[config.mk]
export PLATFORM = asap7
export DESIGN_NAME = seq_pattern_tx
export DESIGN_NICKNAME = d
export VERILOG_FILES = /design/src/rtl/seq_pkg.sv /design/src/rtl/seq_pattern_tx.sv
export SDC_FILE = /design/constraint.sdc
export NUM_CORES = 1
export LEC_CHECK = 0
export ABC_AREA = 1
export BUFFER_PORTS_ARGS = -buffer_cell BUFx2_ASAP7_75t_R
export CAP_MARGIN = 30
export CORE_UTILIZATION = 35
export CORNER = TC
export CTS_BUF_LIST = BUFx4_ASAP7_75t_R
export CTS_CLUSTER_DIAMETER = 30
export DETAILED_ROUTE_END_ITERATION = 16
export PLACE_DENSITY_LB_ADDON = 0.08
export SLEW_MARGIN = 20
export SYNTH_ARGS = -nofsm -noshare
export SYNTH_HDL_FRONTEND = slang
export SYNTH_SLANG_ARGS = --single-unit
[constraint.sdc]
# times in ps, capacitances in fF
create_clock -name clk -period 600 [get_ports clk]
set_clock_uncertainty 5 [all_clocks]
set_input_delay 150 -clock clk [delete_from_list [all_inputs] [get_ports clk]]
set_output_delay 150 -clock clk [all_outputs]
set_load 3 [all_outputs]
[src/rtl/seq_pkg.sv]
// Shared definitions for the serial pattern transmitter.
//   state_e      : transmitter FSM states
//   DEF_MAX_LEN  : default maximum pattern length in bits
//   DEF_REP_W    : default repeat-count width
//   DEF_GAP_W    : default gap-length width
package seq_pkg;

    typedef enum logic [1:0] {
        IDLE  = 2'd0,
        SHIFT = 2'd1,
        GAP   = 2'd2
    } state_e;

    localparam int unsigned DEF_MAX_LEN = 16;
    localparam int unsigned DEF_REP_W   = 8;
    localparam int unsigned DEF_GAP_W   = 4;

endpackage

[src/rtl/seq_pattern_tx.sv]
// Serial bit-pattern transmitter. Latches a pattern/length on start and shifts it out
// MSB-first (bit len-1 first), optionally repeating it with an idle gap between repeats.
//   clk        : clock, rising edge
//   rst        : synchronous active-high reset
//   start      : request a transmission (sampled in IDLE only)
//   pattern    : bits to send
//   len        : pattern length, 1..MAX_LEN (others ignored)
//   repeat_cnt : number of transmissions, 0 treated as 1
//   gap        : idle cycles between repeats
//   x          : serial data, 0 when not valid
//   x_valid    : x carries a pattern bit
//   busy       : transmission in progress
//   done       : one-cycle pulse after the final bit
module seq_pattern_tx
    import seq_pkg::*;
#(
    parameter int unsigned MAX_LEN = DEF_MAX_LEN,
    parameter int unsigned LEN_W   = $clog2(MAX_LEN + 1),
    parameter int unsigned REP_W   = DEF_REP_W,
    parameter int unsigned GAP_W   = DEF_GAP_W
) (
    input  logic               clk,
    input  logic               rst,
    input  logic               start,
    input  logic [MAX_LEN-1:0] pattern,
    input  logic [LEN_W-1:0]   len,
    input  logic [REP_W-1:0]   repeat_cnt,
    input  logic [GAP_W-1:0]   gap,
    output logic               x,
    output logic               x_valid,
    output logic               busy,
    output logic               done
);

    localparam logic [LEN_W-1:0] LenOne = LEN_W'(1);
    localparam logic [LEN_W-1:0] LenMax = LEN_W'(MAX_LEN);
    localparam logic [REP_W-1:0] RepOne = REP_W'(1);
    localparam logic [GAP_W-1:0] GapOne = GAP_W'(1);

    state_e             state_q, state_d;
    logic [MAX_LEN-1:0] pat_q, pat_d;
    logic [LEN_W-1:0]   len_q, len_d;
    logic [LEN_W-1:0]   idx_q, idx_d;
    logic [REP_W-1:0]   rep_q, rep_d;
    logic [GAP_W-1:0]   gap_q, gap_d;
    logic [GAP_W-1:0]   gap_cnt_q, gap_cnt_d;
    logic               x_q, x_d;
    logic               x_valid_q, x_valid_d;
    logic               busy_q, busy_d;
    logic               done_q, done_d;

    logic               len_ok;
    logic [MAX_LEN-1:0] start_sh, next_sh, wrap_sh;

    assign len_ok = (len != '0) && (len <= LenMax);

    // Bit selects done by shifting so the index width need not match the pattern width.
    assign start_sh = pattern >> (len - LenOne);
    assign next_sh  = pat_q >> (idx_q - LenOne);
    assign wrap_sh  = pat_q >> (len_q - LenOne);

    always_comb begin
        state_d   = state_q;
        pat_d     = pat_q;
        len_d     = len_q;
        idx_d     = idx_q;
        rep_d     = rep_q;
        gap_d     = gap_q;
        gap_cnt_d = gap_cnt_q;
        x_d       = 1'b0;
        x_valid_d = 1'b0;
        busy_d    = 1'b0;
        done_d    = 1'b0;

        case (state_q)
            IDLE: begin
                if (start && len_ok) begin
                    state_d   = SHIFT;
                    pat_d     = pattern;
                    len_d     = len;
                    idx_d     = len - LenOne;
                    rep_d     = (repeat_cnt == '0) ? RepOne : repeat_cnt;
                    gap_d     = gap;
                    x_d       = start_sh[0];
                    x_valid_d = 1'b1;
                    busy_d    = 1'b1;
                end
            end
            SHIFT: begin
                busy_d = 1'b1;
                if (idx_q != '0) begin
                    idx_d     = idx_q - LenOne;
                    x_d       = next_sh[0];
                    x_valid_d = 1'b1;
                end else if (rep_q > RepOne) begin
                    rep_d = rep_q - RepOne;
                    if (gap_q != '0) begin
                        state_d   = GAP;
                        gap_cnt_d = gap_q;
                    end else begin
                        // Back-to-back: MSB follows bit 0 with no bubble.
                        idx_d     = len_q - LenOne;
                        x_d       = wrap_sh[0];
                        x_valid_d = 1'b1;
                    end
                end else begin
                    state_d = IDLE;
                    rep_d   = '0;
                    busy_d  = 1'b0;
                    done_d  = 1'b1;
                end
            end
            GAP: begin
                busy_d = 1'b1;
                // Last gap cycle launches the MSB so the gap is exactly gap_q cycles long.
                if (gap_cnt_q == GapOne) begin
                    state_d   = SHIFT;
                    gap_cnt_d = '0;
                    idx_d     = len_q - LenOne;
                    x_d       = wrap_sh[0];
                    x_valid_d = 1'b1;
                end else begin
                    gap_cnt_d = gap_cnt_q - GapOne;
                end
            end
            default: state_d = IDLE;
        endcase
    end

    always_ff @(posedge clk) begin
        if (rst) begin
            state_q   <= IDLE;
            pat_q     <= '0;
            len_q     <= '0;
            idx_q     <= '0;
            rep_q     <= '0;
            gap_q     <= '0;
            gap_cnt_q <= '0;
            x_q       <= 1'b0;
            x_valid_q <= 1'b0;
            busy_q    <= 1'b0;
            done_q    <= 1'b0;
        end else begin
            state_q   <= state_d;
            pat_q     <= pat_d;
            len_q     <= len_d;
            idx_q     <= idx_d;
            rep_q     <= rep_d;
            gap_q     <= gap_d;
            gap_cnt_q <= gap_cnt_d;
            x_q       <= x_d;
            x_valid_q <= x_valid_d;
            busy_q    <= busy_d;
            done_q    <= done_d;
        end
    end

    assign x       = x_q;
    assign x_valid = x_valid_q;
    assign busy    = busy_q;
    assign done    = done_q;

endmodule
==> impl_metrics.csv, run 1 <==
group,metric,value,unit
status,status,"finished, final reports clean",
setup_path,slowest_stage,"NAND2x2",
routing,wl_per_cell,1.94,um
sta,rsz0062_at_grt,"no",
cts,cts_resized,0,
cts,cts_setup_buffers,0,
routing,dr.pass1.iters,3,
cts,cts_max_level,2,
routing,vias,3374,
sta,tightest_slew,220,ps
global_routing,grt_pass1_wl,1.68,mm
sta,hold_violations,0,
placement,place_area,54.6,sq um
setup_path,cp_cell_sequence,"BUFx2 -> NOR2x2 -> NAND2x2 -> NOR2x1 -> NAND2x1 -> AOI21x1 -> NAND2x2 -> BUFx3 -> OAI21x1 -> AOI21x1",
logic_synthesis,synth_top_cell_by_area,"DFFHQNx1",
global_routing,grt_overflow,0,
routing,viasPerCell,6.37,
routing,antenna_left,0,
setup_path,crit_type,"input pin to flip-flop",
routing,wl,1.03,mm
cells_and_area,fin_area,55.2,sq um
setup_path,crit_path_max_fanout,21,
logic_synthesis,synth_flop_cell,"DFFHQNx1",
global_routing,grt_pass1_vias,3340,
logic_synthesis,synth.avg_cell_area,0.124,sq um
routing,wl_m3,469,um
logic_synthesis,ys_top_cells_by_area,"DFFHQNx1 (28%), AOI21x1 (14%), OAI21x1 (8.0%), NOR2x1 (6.4%), NAND2x1 (5.3%)",
cells_and_area,syn_to_final_growth,8.73,%
die,design.core.area,142,sq um
die,row_count,44,
power,vdd_ir_drop_max,1.12,mV
cts,clock_path_buffers,2,
cts,cts_inserted_buffers,5,
routing,route.detailed.drc,0,
routing,drt_iter0_drc,37,
die,die_area,197,sq um
cts,cts_root_buf,"BUFx4",
cells_and_area,drive_gt1_share,26.5,%
cells_and_area,antenna-diode-count,0,
cts,cts.sinks,48,
cts,cts_tree,"done",
sta,finalCritPeriodShare,67.2,%
sta,fmax,2480,MHz
cts,path_clk_slew,28,ps
logic_synthesis,syn_nets,447,
cells_and_area,num-nets-final,478,
logic_synthesis,synthCells,411,
routing,wl_m2,472,um
setup_path,cp.required,641,ps
routing,m4_length,56,um
logic_synthesis,yosysWarnings,1,
global_routing,grt_max_degree,31,
logic_synthesis,synth.top_cell.area_share,27.6,%
placement,port_buffers,39,
worst_hold_path,hp-class,"flip-flop to flip-flop",
run,cap_violations,0,
sta,slew_violations,0,
die,fp.dieW,14.0,um
setup_path,cp-end-kind,"flip-flop",
setup_path,max_stage_delay,59,ps
placement,place.gp.congestion,0.526,
power,power_density,5360,mW/mm^2
cts,ctsHoldBuffers,0,
cts,clk_latency,60,ps
sta,period_minus_slack,403,ps
logic_synthesis,netlist_area,50.8,sq um
setup_path,cp-start-kind,"input pin",
sta,finalSetupTns,0,ps
logic_synthesis,ys_seq_area_share,27.6,%
logic_synthesis,ys_seq_elements,48,
die,initial_core_util,35.7,%
logic_synthesis,synth_cell_type_count,33,
die,io_pins,40,
die,die_h,14.0,um
setup_path,cp.arrival,444,ps
cells_and_area,fill_cells,744,
placement,hpwl,828,um
global_routing,grt_use_total,6.77,%
power,p_leak,42.9,nW
logic_synthesis,synthArstFlopShare,0,%
sta,relSlewSlack,31.3,%
sta,setup_viol,0,
final timing paths:
path              start   endpoint  slack (ps)  cells after the start
max              len[0]  pat_q[11]         197                     10
min           pat_q[14]  pat_q[14]          48                      1
max reg2reg  state_q[1]   rep_q[0]         213                      8
min reg2reg   pat_q[14]  pat_q[14]          48                      1
kinds of logic (layout without fill, tap and decap cells):
family | after synthesis | after routing | synth area share [%]
compound gates | 158 | 158 | 35.9
simple gates | 125 | 125 | 24.9
buf+inv | 69 | 100 | 8.07
flops | 48 | 48 | 27.6
xor+xnor | 11 | 11 | 3.47
metal layers:
layer / share of wire [%] / GRT usage (%) / vias up
M7: 0 / 0 / -
M6: 0 / 0 / 0
M5: 2.8 / 1.71 / 0
M4: 5.5 / 2.08 / 28
M3: 46 / 12.5 / 100
M2: 46 / 16.7 / 1815
M1: - / - / 1431
synth_stat cells (all sizes together), types with 6 or more instances:
master,count
AND2,20
AOI21,60
AND3,6
NOR2,42
NAND2,37
INV,52
OA21,18
AO21,21
OAI21,35
BUF,17
XOR2,10
AOI22,18
NAND3,9
DFFHQN,48
metrics by stage:
stage / worst slack (ps) / utilization (%) / instances / hold slack [ps] / total power, mW
detailed placement: 129 / 38.3 / 523 / 49.2 / 0.252
global route: 181 / 38.8 / 530 / 50.9 / 0.308
floorplan: 223 / - / 411 / 46.4 / 0.238
finish: 197 / 38.8 / 530 / 47.8 / 0.296
global placement: 134 / 38.3 / 523 / 48.4 / 0.252
CTS: 198 / 38.8 / 530 / 48.7 / 0.298
report_power, final:
group          switching, mW  total (mW)  internal (mW)
sequential            0.0124       0.121          0.108
combinational         0.0752       0.127         0.0513
clock                 0.0323      0.0488         0.0165
total                  0.120       0.296          0.176
registers in the layout, indices dropped and copies added (netlist names):
| name | flops |
|---|---|
| pat_q | 16 |
| gap_q | 4 |
| len_q | 5 |
| idx_q | 5 |
| x_valid | 1 |
| x | 1 |
| busy | 1 |
| done | 1 |
| rep_q | 8 |
| state_q | 2 |
| gap_cnt_q | 4 |
layout by cell type (no fill, tap or decap), types with 8 or more instances in the layout:
master    instances
AOI21x1          60
INVx1            51
DFFHQNx1         48
BUFx2            39
NOR2x1           37
OAI21x1          35
NAND2x1          31
AND2x2           20
AO21x1           20
OA21x2           18
AOI22x1          18
XOR2x2           10
NAND3x1           8
critical path, delay by kind of cell:
| kind | cells | cell delay [ps] |
|---|---|---|
| AOI/OAI and AO/OA | 3 | 59 |
| and+or+nand+nor | 5 | 142 |
| buffers and inverters | 2 | 85 |
layout make-up:
class / count / area, sq um / share of cell area [%]
Clock buffer: 5 / 0.510 / 0.924
Clock inverter: 2 / 0.146 / 0.264
Inverter: 52 / 2.29 / 4.15
Multi-Input combinational cell: 294 / 32.7 / 59.2
Sequential cell: 48 / 14.0 / 25.3
Tap cell: 88 / 2.57 / 4.65
Timing Repair Buffer: 41 / 3.02 / 5.47
Note: power is estimated with default switching activity, not from simulation.
==> run 2: changes to the inputs <==
Clock period 600 ps to 330 ps, I/O delays scaled along.
==> run 2 against run 1 <==
Effect of this change:
- sequential share of layout area shrank 0.92 points
- sequential cell count is the same
- setup slack worse by 170 ps
- non-clock buffer count grew 20
- cell count grew 4.0%
- critical endpoint is now rep_q[6]
- highest routed layer unchanged
==> impl_metrics.csv, run 2 (same netlist as run 1, synthesis figures left out) <==
group,metric,value,unit
placement,place.gp.congestion,0.540,
sta,setup_viol,0,
routing,dr.pass1.iters,3,
sta,relSlewSlack,61.8,%
global_routing,grt_pass1_vias,3464,
run,cap_violations,0,
power,p_clk_share,16.8,%
power,switching_share,40.4,%
global_routing,grt_use_total,7.01,%
routing,vias,3515,
setup_path,crit_type,"flip-flop to flip-flop",
sta,period_minus_slack,299,ps
die,initial_core_util,35.7,%
cts,clock_path_buffers,2,
status,status,"finished, final reports clean",
die,fp.dieW,14.0,um
routing,antenna_left,0,
cells_and_area,largest_reg_flops,16,
routing,drt_iter0_drc,36,
power,intPower,332,uW
cells_and_area,top_regs,"pat_q x16, rep_q x8",
setup_path,cp-end-kind,"flip-flop",
cts,cts_inserted_buffers,5,
routing,wl_per_cell,1.94,um
cts,cts_root_buf,"BUFx4",
power,p_leak,46.2,nW
die,io_pins,40,
setup_path,cp.arrival,341,ps
sta,tightest_slew,122,ps
power,power_density,9730,mW/mm^2
global_routing,grt_max_degree,30,
cells_and_area,fin_area,57.3,sq um
cells_and_area,syn_to_final_growth,12.8,%
die,die_area,197,sq um
routing,wl,1.07,mm
cells_and_area,fill_cells,765,
placement,port_buffers,39,
cts,cts_max_level,2,
cells_and_area,drive_gt1_share,29.8,%
die,row_count,44,
power,p_seq_share,38.8,%
placement,place_area,56.5,sq um
sta,rsz0062_at_grt,"no",
cts,cts_setup_buffers,0,
cts,clk_latency,61,ps
worst_hold_path,hp-class,"input pin to flip-flop",
cts,cts_resized,0,
power,vdd_ir_drop_max,2.27,mV
setup_path,crit_path_max_fanout,6,
routing,route.detailed.drc,0,
global_routing,grt_pass1_wl,1.72,mm
cts,cts.sinks,48,
die,die_h,14.0,um
cells_and_area,final_common_cell,"AOI21x1",
cells_and_area,regMostFlops,"pat_q",
cells_and_area,antenna-diode-count,0,
cells_and_area,final_cell_mix,"AOI21x1 (60), INVx1 (51), DFFHQNx1 (48)",
placement,hpwl,873,um
power,switchingPower,225,uW
cells_and_area,num-nets-final,498,
sta,finalSetupTns,0,ps
setup_path,cp.required,372,ps
global_routing,grt_overflow,0,
power,comb_power_share,44.4,%
die,design.core.area,142,sq um
cts,path_clk_slew,30,ps
sta,fmax,3350,MHz
routing,viasPerCell,6.38,
sta,slew_violations,0,
sta,finalCritPeriodShare,90.6,%
cts,cts_tree,"done",
setup_path,cp-start-kind,"flip-flop",
sta,hold_violations,0,
cts,ctsHoldBuffers,0,
run 2: cell count changes in the layout (fill, tap and decap cells not counted):
cell    before  now
BUFx6f       0    4
INVx4        1    0
BUFx3        2   18
INVx2        2    3
INVx6        0    1
run 2: cell type report:
type | instances | area (sq um) | share of cell area [%]
Multi-Input combinational cell | 294 | 32.7 | 57.1
Sequential cell | 48 | 14.0 | 24.4
Timing Repair Buffer | 61 | 5.00 | 8.73
Tap cell | 88 | 2.57 | 4.48
Inverter | 52 | 2.29 | 4.00
Clock buffer | 5 | 0.510 | 0.891
Clock inverter | 3 | 0.233 | 0.407
run 2: final timing paths:
check                start        to  slack, ps  cells after the start
hold reg to reg   pat_q[7]  pat_q[7]         47                      1
hold / removal      gap[1]  gap_q[1]         34                      3
setup / recovery  idx_q[0]  rep_q[6]         31                      8
setup reg to reg  idx_q[0]  rep_q[6]         31                      8
run 2: per-layer routing:
metal / wire length, um / up-vias / track usage (%)
M1: - / 1472 / -
M2: 479 / 1900 / 16.8
M3: 504 / 115 / 13.3
M4: 54 / 28 / 2.12
M5: 30 / 0 / 1.92
M6: 0 / 0 / 0
M7: 0 / - / 0
run 2: critical path, cell delays in order, from the launching register on:
cell and delay (ps):
DFFHQNx1 83, NAND3x2 29, NOR2x2 18, NAND2x2 27
NOR2x2 23, AO21x2 38, BUFx6f 24, OR2x2 23
AOI21x1 11
run 2: power by group through the flow:
stage	Combinational, mW	Sequential (mW)	Clock [mW]
2_1_floorplan	0.214	0.219	0
4_1_cts	0.249	0.216	0.0962
6_report	0.247	0.216	0.0938
5_1_grt	0.261	0.218	0.102
3_3_place_gp	0.248	0.224	0
3_5_place_dp	0.249	0.224	0
run 2: per-stage QoR:
step / util (%) / instances / total power [mW] / setup slack (ps) / hold slack [ps]
2_1_floorplan: - / 411 / 0.433 / 20.5 / 46.4
3_3_place_gp: 39.7 / 543 / 0.472 / 8.72 / 48.2
3_5_place_dp: 39.7 / 543 / 0.473 / 4.69 / 48.1
4_1_cts: 40.2 / 551 / 0.562 / 32.0 / 32.6
5_1_grt: 40.2 / 551 / 0.580 / 22.0 / 29.7
6_report: 40.2 / 551 / 0.557 / 31.1 / 33.7
